**config.mk**
```make
export PLATFORM = ihp-sg13g2
export DESIGN_NAME = series_accumulator_flat
export DESIGN_NICKNAME = d
export VERILOG_FILES = /design/src/rtl/series_pkg.sv /design/src/rtl/series_accumulator_if.sv /design/src/rtl/sat_clamp_u16.sv /design/src/rtl/series_accumulator.sv /design/src/flat_wrapper.sv
export SDC_FILE = /design/constraint.sdc
export NUM_CORES = 1
export LEC_CHECK = 0
export BUFFER_PORTS_ARGS = -buffer_cell sg13g2_buf_2
export CORE_MARGIN = 20
export CORE_UTILIZATION = 50
export DETAILED_ROUTE_END_ITERATION = 10
export MAX_ROUTING_LAYER = Metal4
export PLACE_DENSITY = 0.72
export SETUP_SLACK_MARGIN = 0.05
export SYNTH_ARGS = -nofsm -noshare
export SYNTH_HDL_FRONTEND = slang
export SYNTH_SLANG_ARGS = --single-unit
```
**constraint.sdc**
```tcl
create_clock -name clk -period 2.35 [get_ports clk]
set_input_delay 0.235 -clock clk [delete_from_list [all_inputs] [get_ports clk]]
set_output_delay 0.235 -clock clk [all_outputs]
set_load 0.05 [all_outputs]
```
**src/rtl/series_pkg.sv**
```systemverilog
// Shared types and constants for the Taylor-series accumulator.
package series_pkg;
  typedef enum logic [1:0] {IDLE, ACCUM, FINAL} state_t;

  localparam int DATA_W = 16;
  localparam logic [DATA_W-1:0] Q016_MAX = 16'hFFFF;

  // Data bits, guard bits and one sign bit.
  function automatic int acc_w(input int guard_w);
    return DATA_W + guard_w + 1;
  endfunction
endpackage

```
**src/rtl/series_accumulator_if.sv**
```systemverilog
// Term stream in, saturated series result out.
interface series_accumulator_if;
  logic                          start;
  logic                          term_valid;
  logic [series_pkg::DATA_W-1:0] term_data;
  logic                          term_ready;
  logic                          busy;
  logic [series_pkg::DATA_W-1:0] sum;
  logic                          sum_valid;
  logic                          sat;

  modport master (output start, term_valid, term_data,
                  input  term_ready, busy, sum, sum_valid, sat);
  modport slave  (input  start, term_valid, term_data,
                  output term_ready, busy, sum, sum_valid, sat);
endinterface

```
**src/rtl/sat_clamp_u16.sv**
```systemverilog
// Signed accumulator -> unsigned Q0.16 clamp with saturation flag.
// ALT_SIGN_EN adds the negative clamp; without it acc is never negative.
module sat_clamp_u16
  import series_pkg::*;
#(
  parameter int ACC_W = 21
) (
  input  logic signed [ACC_W-1:0]  acc,
  output logic        [DATA_W-1:0] sum,
  output logic                     sat
);
  logic over;

`ifndef ALT_SIGN_EN
  logic unused_sign;
  assign unused_sign = acc[ACC_W-1];
`endif

  always_comb begin
    over = |acc[ACC_W-2:DATA_W];
    sum  = acc[DATA_W-1:0];
    sat  = 1'b0;
`ifdef ALT_SIGN_EN
    if (acc[ACC_W-1]) begin
      sum = '0;
      sat = 1'b1;
    end else if (over) begin
      sum = Q016_MAX;
      sat = 1'b1;
    end
`else
    if (over) begin
      sum = Q016_MAX;
      sat = 1'b1;
    end
`endif
  end
endmodule

```
**src/rtl/series_accumulator.sv**
```systemverilog
// Sums NTERMS consecutive Q0.16 terms into one saturated result.
// ALT_SIGN_EN: odd-index terms are subtracted (sin/cos series).
module series_accumulator
  import series_pkg::*;
#(
  parameter int NTERMS  = 4,
  parameter int GUARD_W = 4
) (
  input logic               clk,
  input logic               rst,
  series_accumulator_if.slave bus
);
  localparam int ACC_W = acc_w(GUARD_W);
  localparam int CNT_W = $clog2(NTERMS);

  state_t                   state;
  logic signed [ACC_W-1:0]  acc;
  logic        [CNT_W-1:0]  count;
  logic signed [ACC_W-1:0]  term_ext;
  logic signed [ACC_W-1:0]  acc_nxt;
  logic        [DATA_W-1:0] clamp_sum;
  logic                     clamp_sat;
  logic                     accept;
  logic                     last;

  assign term_ext = $signed({{(ACC_W-DATA_W){1'b0}}, bus.term_data});
  assign accept   = bus.term_valid & bus.term_ready;
  assign last     = (count == CNT_W'(NTERMS-1));

`ifdef ALT_SIGN_EN
  assign acc_nxt = count[0] ? (acc - term_ext) : (acc + term_ext);
`else
  assign acc_nxt = acc + term_ext;
`endif

  // Clamp the post-add value so the result is registered on the last accept
  // and presented during FINAL.
  sat_clamp_u16 #(.ACC_W(ACC_W)) u_clamp (
    .acc (acc_nxt),
    .sum (clamp_sum),
    .sat (clamp_sat)
  );

  always_ff @(posedge clk) begin
    if (!rst) begin
      state          <= IDLE;
      acc            <= '0;
      count          <= '0;
      bus.sum        <= '0;
      bus.sat        <= 1'b0;
      bus.sum_valid  <= 1'b0;
      bus.term_ready <= 1'b0;
      bus.busy       <= 1'b0;
    end else begin
      bus.sum_valid <= 1'b0;
      case (state)
        IDLE: if (bus.start) begin
          acc            <= '0;
          count          <= '0;
          state          <= ACCUM;
          bus.term_ready <= 1'b1;
          bus.busy       <= 1'b1;
        end
        ACCUM: if (accept) begin
          acc   <= acc_nxt;
          count <= count + 1'b1;
          if (last) begin
            state          <= FINAL;
            bus.term_ready <= 1'b0;
            bus.sum        <= clamp_sum;
            bus.sat        <= clamp_sat;
            bus.sum_valid  <= 1'b1;
          end
        end
        FINAL: begin
          state    <= IDLE;
          bus.busy <= 1'b0;
        end
        default: state <= IDLE;
      endcase
    end
  end
endmodule
```
**src/flat_wrapper.sv**
```systemverilog
// flat-port wrapper written by rule: the top's interface ports become plain ports
module series_accumulator_flat import series_pkg::*;
#(
  parameter int NTERMS  = 4,
  parameter int GUARD_W = 4
)
  (clk, rst, bus_start, bus_term_valid, bus_term_data, bus_term_ready, bus_busy, bus_sum, bus_sum_valid, bus_sat);
  series_accumulator_if bus_i ();
  input logic clk;
  input logic rst;
  input wire logic [$bits(bus_i.start)-1:0] bus_start;
  input wire logic [$bits(bus_i.term_valid)-1:0] bus_term_valid;
  input wire logic [$bits(bus_i.term_data)-1:0] bus_term_data;
  output wire logic [$bits(bus_i.term_ready)-1:0] bus_term_ready;
  output wire logic [$bits(bus_i.busy)-1:0] bus_busy;
  output wire logic [$bits(bus_i.sum)-1:0] bus_sum;
  output wire logic [$bits(bus_i.sum_valid)-1:0] bus_sum_valid;
  output wire logic [$bits(bus_i.sat)-1:0] bus_sat;
  assign bus_i.start = bus_start;
  assign bus_i.term_valid = bus_term_valid;
  assign bus_i.term_data = bus_term_data;
  assign bus_term_ready = bus_i.term_ready;
  assign bus_busy = bus_i.busy;
  assign bus_sum = bus_i.sum;
  assign bus_sum_valid = bus_i.sum_valid;
  assign bus_sat = bus_i.sat;
  series_accumulator #(.NTERMS(NTERMS), .GUARD_W(GUARD_W)) u_core (.clk(clk), .rst(rst), .bus(bus_i));
endmodule
```
After elaboration in Yosys (flattened, before gate mapping)
Cells that the tools add are included.
Widths: inputs -> output; s select.
{"block": "word_totals", "regBits": 45, "in_bits": 20, "output_inout_bits": 20, "elab_cells": 45}
{"block": "classes", "addsub": 2, "eq_ne": 6, "mux": 18, "bitwise": 1, "n_reduce_logical": 10}
{"operator": "$mux 21", "n": 2}
{"operator": "$pmux 21 s2", "n": 1}
{"operator": "$add 21x17->21", "n": 1}
{"operator": "$mux 16", "n": 1}
{"operator": "$reduce_and 3->1", "n": 4}
{"operator": "$mux 2", "n": 5}
{"operator": "$pmux 2 s2", "n": 2}
{"operator": "$mux 1", "n": 5}
{"operator": "$eq 2x2->1 const B", "n": 2}
{"operator": "$ne 2x1->1 const B", "n": 2}
{"operator": "$pmux 1 s2", "n": 2}
{"operator": "$reduce_and 4->1", "n": 1}
{"operator": "$reduce_bool 2->1", "n": 2}
{"operator": "$reduce_or 4->1", "n": 1}
{"operator": "$add 2x1->2 const B", "n": 1}
{"operator": "$eq 2x1->1 const B", "n": 1}
{"operator": "$logic_not 2->1", "n": 1}
{"operator": "$ne 2x2->1 const B", "n": 1}
{"operator": "$reduce_and 2->1", "n": 1}
{"operator": "$and 1x1->1", "n": 1}

Longest topological paths before layout
Gate-level depths: netlist of the first run.
{"block": "logic_depth", "depth_word": 4, "mapped_depth": 12, "depth_no_buf": 10}

By module
From an unflattened synthesis of the first run, not the netlist that was laid out.
{"block": "unflattened", "hier_cells": 391, "area_unflattened_um2": 5607.7}
{"mod": "series_accumulator", "n_inst": 1, "cells_per_inst": 372, "area_per_inst_um2": 5362.8, "seq_area_each_um2": 2204.5}
{"mod": "sat_clamp_u16", "n_inst": 1, "cells_per_inst": 19, "area_per_inst_um2": 244.9, "seq_area_each_um2": 0.0}

Worst setup path after synthesis of the first run
OpenSTA, ideal clock, no wires.
{"block": "synth_timing", "kind": "input-to-reg", "start": "input port bus_term_data[0]", "end": "register u_core.bus.sum[0] (netlist name)", "setup_ns": 0.124, "arrival_ns": 1.545, "required_ns": 2.226, "path_slack_ns": 0.681, "cell_stages": 12, "path_buffers": 2, "cell_sequence": "and2_1 a221oi_1 or3_1 a21oi_2 a221oi_1 o21ai_1 a21o_1 buf_2 a21o_1 a21oi_2 buf_8 a21oi_2"}
{"block": "synth_between", "elab_chain_len": 3}
{"element": "start, declared", "line": "flat_wrapper.sv:13", "rtl": "input wire logic [$bits(bus_i.term_data)-1:0] bus_term_data;"}
{"element": "$add 21x17->21 *", "line": "series_accumulator.sv:33", "rtl": "assign acc_nxt = acc + term_ext;"}
{"element": "$reduce_or 4->1", "line": "sat_clamp_u16.sv:20", "rtl": "over = |acc[ACC_W-2:DATA_W];"}
{"element": "$mux 16 *", "line": "sat_clamp_u16.sv:32", "rtl": "if (over) begin"}
Mark *: on every way between the ends. The rest lies on a longest branch, timed or not.
A chain may end at the register's enable or synchronous reset.

Final worst setup path of the first run
{"block": "layout_timing", "start": "register u_core.acc[1]", "end": "register u_core.bus.sum[8] (netlist name)"}
{"block": "layout_between", "elab_chain_len": 3}
{"element": "start, declared", "line": "series_accumulator.sv:17", "rtl": "logic signed [ACC_W-1:0] acc;"}
{"element": "start signal, assigned", "line": "series_accumulator.sv:65", "rtl": "acc <= acc_nxt;"}
{"element": "$add 21x17->21 *", "line": "series_accumulator.sv:33"}
{"element": "$reduce_or 4->1", "line": "sat_clamp_u16.sv:20"}
{"element": "$mux 16 *", "line": "sat_clamp_u16.sv:32"}
Marks and branches as above.

==> results.md, run 1 <==
* Sink Count at 44
* Synthesized area at ~5100 um^2
* Final Hold Fails at 0
* Internal power at 0.00121 W
* Die height at around 140 um
* H-tree levels at 3
* CTS Buffer Depth at 2
* Hold_buf cts at 0
* Clk slew on worst S/H paths at roughly 40 ps
* Post_cts resized at 0
* Final setup viols at 0
* Mapped Cells at 343
* Std cell rows at 25
* Inserted Diodes at 0
* Initial antenna violation count at 0
* Vias in the first global route at 2607
* Critical Path Source: u_core.acc[1]$_SDFFE_PN0P_
* Largest net degree at the start of global routing at 9
* DR iter-0 viols at 106
* CP Data Arrival Time at 2120 ps
* Worst hold-check path type: input pin to register
* Post-synthesis sequential area ratio at 42.4%
* DR vias/cell at just under 6
* Synth Area per Inst at ~15 um^2
* Skew final at 8.90 ps
* Fill count at 526
* Final nets at 458
* Crit end category: register
* Clock latency on the worst-skew pair at 220 ps
* Worst path bufs/invs at 1
* Residual DRC count at 0
* Max Clock Freq at 496 MHz
* CTS root buf: buf_4
* CP Launch Type: register
* DRT Pass-1 Iters at 4
* Area Overhead vs Synth at 16.1%
* Combinational share of power at 8.4%
* CP Data Required Time at 2450 ps
* CP Max Fanout at 8
* Hold_sp: bus_start
* Seq pwr share at a little over two thirds
* Final worst-path cycle share at 85.8%
* RSZ-0062 raised after global routing: false
* CP most frequent cell: a21oi_2
* DR WL Metal3 at 4260 um
* Synth top area share at 42.4%
* Max-cap viol count at 0
* RePlAce Congestion at 0.591
* Crit path largest cell delay at between 200 and 300 ps
* Antenna-violating nets left at 0
* WL Metal2 at about 5100 um
* GRT Resource Usage Total at under 10%
* Final setup TNS at 0 ps
* Area leader, netlist: dfrbpq_1
* Via count at 2537
* Metal4 WL at 284 um
* Crit path max-delay cell type: a221oi_1
* Layout cell share with drive strength beyond 1 at 14.3%
* Switching Fraction at 17.6%
* Core Footprint at 9480 um^2
* Max-slew violation count at 0
* WL final at 9610 um
* Number of synthesized register bits at 44
* Tmin final at 2020 ps
* Top_reg_cell synth: dfrbpq_1
* Boundary Pins at 40
* CTS tree: built
* Worst path cell trace: or2_1, a221oi_1, or3_1, a21oi_2, a221oi_1, nor3_1, or3_1, a21o_1, a21oi_2, buf_2, a21oi_2
* Total gr overflow at 0
* WS Path Type: register to register
* Chip width at 141 um
* PwrDens at 249 nW/um^2
* R2R Path Start: u_core.acc[1]$_SDFFE_PN0P_
* Leakage at 245 nW
* Post-DP HPWL at 7610 um
* Post CTS Setup Buffer Count at 0
* Tap Count at 0
* Max-fanout violation count at 0
* Cells taking the most area after synthesis: dfrbpq_1 (42%), o21ai_1 (7.1%), a21oi_1 (6.3%)
* Yosys warns at 1
* Die area at around 20000 um^2
* Relative slew margins at 89.5%
* Worst vdd ir at roughly 2300 uV
* I/O Buffers at 39
* CP delay by family, top: compound AO/OA/AOI/OAI gates
* DR WL/cell at 21.8 um
* Power Total at 0.00147 W
* Clock share of power at 21.6%
* Global-route wire length before repair at 15500 um
* CTS buffer count at 9
* Status: complete, no violations
* Starting Density at 53.6%
* Worst-Margin Slew at 262 ps
* Yosys cell types at 31
* Switch Pwr at 0.000258 W
-- power by group through the flow --
stage          Sequential (W)  Combinational (W)  Clock [W]
2_1_floorplan         0.00105          0.0000781          0
3_3_place_gp          0.00104           0.000121          0
3_5_place_dp          0.00104           0.000122          0
4_1_cts               0.00103           0.000123   0.000332
5_1_grt               0.00103           0.000138   0.000359
6_report              0.00103           0.000123   0.000317
-- cells by family after synthesis --
group	count (synthesis)	share of synthesized area (%)
other cells	1	0.143
mux	2	0.715
xor+xnor	26	7.43
buf+inv	32	4.29
simple gates	122	21.1
compound gates	116	23.9
flops	44	42.4
-- cells in the mapped netlist (3+ instances only) --
| cell | instances |
|---|---|
| o21ai_1 | 40 |
| xor2_1 | 7 |
| inv_1 | 18 |
| dfrbpq_1 | 44 |
| or3_1 | 3 |
| nand4_1 | 10 |
| or4_1 | 4 |
| nor3_1 | 6 |
| a21oi_2 | 11 |
| a21oi_1 | 35 |
| xnor2_1 | 19 |
| nand3_1 | 9 |
| nand2_1 | 21 |
| a221oi_1 | 7 |
| a22oi_1 | 12 |
| a21o_1 | 11 |
| and2_1 | 10 |
| nor2_1 | 38 |
| nand2b_1 | 8 |
| or2_1 | 4 |
| buf_1 | 11 |
| nor2b_1 | 3 |
-- worst register-to-register path: cells and delay by family (launching register included) --
| kind | cells | stage delay [ps] |
|---|---|---|
| AND/OR/NAND/NOR | 4 | 580 |
| AO/OA/AOI/OAI | 6 | 910 |
| flip-flops | 1 | 220 |
| buffers and inverters | 1 | 200 |
-- per-layer routing --
layer / share of wire (%) / up-vias / GRT usage, %
Metal1: - / 1392 / -
Metal5: 0 / - / -
Metal3: 44 / 35 / 10.9
Metal2: 53 / 1110 / 17.3
Metal4: 3.0 / 0 / 0
-- cells in the final DEF (no fill, tap or decap), types with 7 or more instances in the layout --
master / instances
nand2_1: 21
a22oi_1: 12
nand2b_1: 8
and2_1: 10
buf_1: 13
tiehi: 44
nand3_1: 9
buf_2: 41
nor2_1: 38
dfrbpq_1: 44
xnor2_1: 19
a21oi_1: 35
buf_4: 9
a21o_1: 11
xor2_1: 7
nand4_1: 10
a21oi_2: 11
o21ai_1: 40
a221oi_1: 7
inv_1: 22
-- area by class of cell --
| cell class | instances | area, um^2 | share of cell area (%) |
|---|---|---|---|
| sequential | 44 | 2160 | 36.6 |
| timing repair buffer | 54 | 466 | 7.91 |
| inverter | 19 | 105 | 1.78 |
| clock inverter | 4 | 21.8 | 0.369 |
| clock buffer | 9 | 131 | 2.22 |
| tie | 44 | 319 | 5.42 |
| multi-input combinational | 266 | 2700 | 45.8 |
-- flip-flops by register name, summed over array words and instances, names as in the netlist --
name	cells
u_core.bus.sum	16
u_core.acc	20
u_core.bus.term_ready	1
u_core.bus.sum_valid	1
u_core.state	2
u_core.count	2
u_core.bus.busy	1
u_core.bus.sat	1
-- through the flow --
step                      hold slack [ps]  setup slack, ps  instances  area, um^2  util [%]
after floorplan                       262              681        386        5390         -
after global placement                270              325        427        5740      60.6
after detailed placement              275              244        427        5740      60.6
after CTS                             243              323        440        5900      62.2
after global routing                  246              121        440        5900      62.2
final                                 262              334        440        5900      62.2
-- worst paths after layout --
check	to	depth (start not counted)	slack (ps)
max	u_core.bus.sum[8]$_SDFFE_PN0P_	11	330
min	u_core.state[0]$_SDFFE_PN0P_	4	260
max reg2reg	u_core.bus.sum[8]$_SDFFE_PN0P_	11	330
min reg2reg	u_core.state[0]$_SDFFE_PN0P_	1	290
(Power assumes the default switching activity.)
==> inputs of run 2 (changes only) <==
PLACE_DENSITY = 0.71   (was 0.72)
SYNTH_HIERARCHICAL = 1   (was default)
==> results.md, run 2 <==
* Chip width at approximately 140 um
* CP Data Required Time at 2470 ps
* CP Launch Type: register
* CTS tree: built
* DR iter-0 viols at 140
* Die height at 145 um
* CTS Buffer Depth at 2
* Sink Count at 44
* RePlAce Congestion at 0.622
* Mapped Cells at 382
* CP Data Arrival Time at 2290 ps
* Starting Density at 53.5%
* Boundary Pins at 40
* Clk slew on worst S/H paths at 50 ps
* Power Total at between 0.0015 and 0.002 W
* Global-route wire length before repair at 16300 um
* GRT Resource Usage Total at 9.16%
* Final worst-path cycle share at 92.4%
* Antenna-violating nets left at 0
* DR vias/cell at 5.63
* Post-DP HPWL at approximately 8000 um
* Max-slew violation count at 0
* Via count at approximately 2800
* Worst path cell trace: a22oi_1, or3_1, a221oi_1, or4_1, nand3_1, nand4_1, and4_2, nand2_2, xnor2_1, nor4_2, buf_8, buf_1, inv_1, mux2_1, and2_1
* Vias in the first global route at 2894
* Post-route cell area at 6460 um^2
* Tmin final at 2170 ps
* Worst vdd ir at roughly 2000 uV
* Skew final at between 8 and 9 ps
* Register area at approximately 2200 um^2
* Largest net degree at the start of global routing at 9
* DR WL/cell at 20.3 um
* Metal2 usage at 14.9%
* I/O Buffers at 39
* H-tree levels at 3
* Final Hold Fails at 0
* Max-fanout violation count at 0
* Initial antenna violation count at 0
* Largest regs: u_core/acc (20), u_core/bus.sum (16)
* WS Path Type: register to register
* PwrDens at roughly 230 nW/um^2
* Critical Path Source: u_core/acc[1]$_SDFFE_PN0P_
* Placement Setup Slack at -33.8 ps
* Dpl cell area at 6180 um^2
* Leakage at 262 nW
* Commonest non-fill, non-tap cells in the layout: nand2_1 (48), tiehi (44), dfrbpq_1 (41)
* Cells on worst reg2reg path at 15
* Clock latency on the worst-skew pair at 230 ps
* Final worst-path setup slack at 178 ps
* Switch Pwr at 0.000274 W
* Clock share of power at 21.1%
* Total gr overflow at 0
* Die area at roughly 21000 um^2
* Crit path largest cell delay at 240 ps
* GR Layer Usage Metal4 at 0%
* Residual DRC count at 0
* Max-cap viol count at 0
* Layout cell share with drive strength beyond 1 at 13.3%
* CTS root buf: buf_4
* Global route hottest layer: Metal2
* Status: complete, no violations
* Synth Area per Inst at 14.3 um^2
* DRT Pass-1 Iters at 4
* Yosys warns at 5
* Relative slew margins at 87.4%
* Area of the multi-input gates at 3120 um^2
* Most common cell after layout, fill and taps aside: nand2_1
* Seq pwr share at 68.2%
* Internal power at 0.00124 W
* WL final at 10100 um
* Switching Fraction at between 10% and 20%
* CP Depth at 15
* Final nets at 515
* Max Clock Freq at roughly 460 MHz
* CTS buffer count at 9
* Area Overhead vs Synth at 17.8%
* Crit end category: register
* Reg with most FFs: u_core/acc
* Tap Count at 0
* Final setup viols at 0
* Fill count at 562
* Worst-Margin Slew at 316 ps
* CP Max Fanout at 8
* Core Footprint at 10200 um^2
* Worst path bufs/invs at 3
* Synthesized area at between 5000 and 6000 um^2
* Inserted Diodes at 0
* Crit path max-delay cell type: and4_2
* Hold_sp: bus_start
* Worst hold-check path type: input pin to register
* CP delay by family, top: simple AND/OR/NAND/NOR gates
* Std cell rows at 26
* Combinational share of power at 10.7%
* Global Route Metal3 Usage at 11.7%
* R2R Path Start: u_core/acc[1]$_SDFFE_PN0P_
* Hold path depth at 3
* RSZ-0062 raised after global routing: false
* Max reg flops at 20
## run 2: power by group through the flow
stage          clock network, W  logic, W  registers (W)
2_1_floorplan                 0  0.000104        0.00105
3_3_place_gp                  0  0.000150        0.00104
3_5_place_dp                  0  0.000153        0.00104
4_1_cts                0.000332  0.000153        0.00103
5_1_grt                0.000360  0.000180        0.00103
6_report               0.000318  0.000162        0.00103
## run 2: metal layers
layer   vias to the layer above  wire (um)  part of all wire [%]
Metal1                     1529          -                     -
Metal2                     1246       5110                    51
Metal3                       23       4880                    48
Metal4                        0        105                   1.0
Metal5                        -          0                     0
## run 2: layout make-up
type,count,share of cell area (%)
clock buffers,9,2.02
multi-input cells,309,48.2
flip-flops and latches,44,33.5
repair buffers,74,9.92
clock inverters,4,0.337
inverters,13,1.10
tie cells,44,4.94
## run 2: worst paths after layout
path | end | slack [ps]
worst max-delay path | u_core/bus.sat$_SDFFE_PN0P_ | 180
worst max register to register | u_core/bus.sat$_SDFFE_PN0P_ | 180
worst min register to register | u_core/bus.busy$_SDFFE_PN0P_ | 290
worst min-delay path | u_core/state[0]$_SDFFE_PN0P_ | 230
## run 2: what timing repair did
action,CTS,global route
resized for setup,1,9
setup buffers,0,12
pin swaps,0,9
hold buffers,0,0
cloned,0,0
setup endpoints to repair,2,13
## run 2: per-stage QoR
step / instances / hold WS, ps / TNS (ps) / utilization [%]
floorplan: 425 / 298 / 0 / -
global placement: 472 / 275 / 0 / 60.3
detailed placement: 472 / 285 / -145 / 60.3
CTS: 485 / 212 / 0 / 61.8
global route: 497 / 216 / 0 / 63.1
finish: 497 / 226 / 0 / 63.1
## run 2: worst register-to-register path: stages (launching register included)
cell      delay, ps
dfrbpq_2        210
a22oi_1          90
or3_1           180
a221oi_1        170
or4_1           140
nand3_1         140
nand4_1         120
and4_2          240
nand2_2          70
xnor2_1         120
nor4_2          160
buf_8           130
buf_1            70
inv_1            30
mux2_1          110
and2_1           70
==> inputs of run 3 (changes only) <==
clock period = 2.3 ns   (was 2.35 ns; I/O delays follow)
==> results.md, run 3 (synthesized netlist as in run 2, its figures left out) <==
* Status: complete, no violations
* Chip width at roughly 140 um
* GRT Resource Usage Total at a little under a tenth
* Reg with most FFs: u_core/acc
* Area of the multi-input gates at 3110 um^2
* Fill count at slightly below 600
* Relative slew margins at between 80 and 90%
* Area Overhead vs Synth at 16.7%
* RePlAce Congestion at 0.631
* Worst-Margin Slew at approximately 320 ps
* Tap Count at 0
* DR WL Metal3 at approximately 4900 um
* Final setup viols at 0
* Std cell rows at 26
* Register area at approximately 2200 um^2
* Tmin final at 2100 ps
* Largest net degree at the start of global routing at 9
* Crit end category: register
* Core Footprint at ~10000 um^2
* Hold_buf cts at 0
* DR vias/cell at ~5.7
* Most common cell after layout, fill and taps aside: nand2_1
* Initial antenna violation count at 0
* Residual DRC count at 0
* Final Hold Fails at 0
* Worst vdd ir at 2250 uV
* Max Clock Freq at around 480 MHz
* Final worst-path cycle share at 91.5%
* Vias in the first global route at 2762
* Largest regs: u_core/acc (20), u_core/bus.sum (16)
* CTS root buf: buf_4
* Commonest non-fill, non-tap cells in the layout: nand2_1 (48), dfrbpq_1 (44), tiehi (44)
* Max-fanout violation count at 0
* Final setup TNS at 0 ps
* Leakage at 261 nW
* CP Launch Type: register
* Via count at 2812
* Layout cell share with drive strength beyond 1 at between 10% and 20%
* CTS tree: built
* Global Route Metal3 Usage at 11.3%
* CP Data Required Time at 2410 ps
* Max-cap viol count at 0
* CP Data Arrival Time at 2220 ps
* DRT Pass-1 Iters at 4
* Clk slew on worst S/H paths at 40 ps
* Clock latency on the worst-skew pair at 230 ps
* Total gr overflow at 0
* H-tree levels at 3
* Die height at 145 um
* Max reg flops at 20
* Starting Density at 53.5%
* CTS Buffer Depth at 2
* WL Metal2 at 5060 um
* Post-DP HPWL at ~8000 um
* Boundary Pins at 40
* Die area at 20900 um^2
* RSZ-0062 raised after global routing: false
* Final nets at 508
* Antenna-violating nets left at 0
* CP Max Fanout at 8
* PwrDens at about 240 nW/um^2
* Dpl cell area at 6210 um^2
* Worst hold-check path type: input pin to register
* Skew final at 7.48 ps
* Metal2 usage at approximately 16%
* WL final at between 10000 and 15000 um
* Global-route wire length before repair at 16100 um
* WS Path Type: register to register
* Metal4 WL at 222 um
* I/O Buffers at 39
* Post-route cell area at 6400 um^2
* Max-slew violation count at 0
* DR iter-0 viols at 176
* Global route hottest layer: Metal2
* CTS buffer count at 9
* Inserted Diodes at 0
* GR Layer Usage Metal4 at 0%
* Sink Count at 44
* DR WL/cell at 20.7 um
run 3: cell types whose count changed in the layout (fill, tap and decap cells not counted), sizes merged:
| cell | delta |
|---|---|
| buf | -7 |
run 3: power by group:
part | internal (W) | switching [W] | total [W]
combinational | 0.0000675 | 0.0000954 | 0.000163
sequential | 0.00104 | 0.00000805 | 0.00105
clock | 0.000149 | 0.000178 | 0.000327
run 3: final cells by class:
| type | count | area share (%) |
|---|---|---|
| clock inverters | 4 | 0.340 |
| tie cells | 44 | 4.99 |
| multi-input cells | 309 | 48.7 |
| flip-flops and latches | 44 | 33.7 |
| inverters | 13 | 1.19 |
| repair buffers | 67 | 9.08 |
| clock buffers | 9 | 2.04 |
run 3: repair_timing:
action / 4_1_cts / 5_1_grt
setup buffers: 0 / 3
endpoints found under the setup margin: 0 / 15
resized for setup: 0 / 2
run 3: worst max-delay path: stages, from the launching register on:
cell and delay [ps]:
dfrbpq_1 230, a22oi_1 90, or3_1 210, a221oi_1 180, or4_1 130, nand3_1 120
nand4_1 80, and4_2 220, nand2_2 70, xnor2_1 110, nor4_2 130, buf_8 120
buf_4 120, nand2b_1 70, nand2_1 40, a21oi_1 60
run 3: worst paths after layout:
kind,slack [ps],endpoint,cells after the start,from
max,200,u_core/bus.sum[4]$_SDFFE_PN0P_,15,u_core/acc[0]$_SDFFE_PN0P_
min,220,u_core/state[0]$_SDFFE_PN0P_,3,bus_start
max reg2reg,200,u_core/bus.sum[4]$_SDFFE_PN0P_,15,u_core/acc[0]$_SDFFE_PN0P_
min reg2reg,290,u_core/bus.busy$_SDFFE_PN0P_,2,u_core/bus.busy$_SDFFE_PN0P_
run 3: routing by layer:
metal | part of all wire (%) | up-vias
Metal1 | - | 1504
Metal2 | 50 | 1265
Metal3 | 48 | 43
Metal4 | 2.2 | 0
Metal5 | 0 | -
run 3: per-stage QoR:
step	total power (W)	util, %	hold WS, ps	setup WS, ps	std cells
4_1_cts	0.00155	62.2	208	76.6	487
6_report	0.00154	62.5	218	195	490
3_5_place_dp	0.00123	60.7	283	3.87	474
2_1_floorplan	0.00118	-	296	23.1	425
5_1_grt	0.00160	62.5	207	49.3	490
3_3_place_gp	0.00122	60.7	278	91.2	474
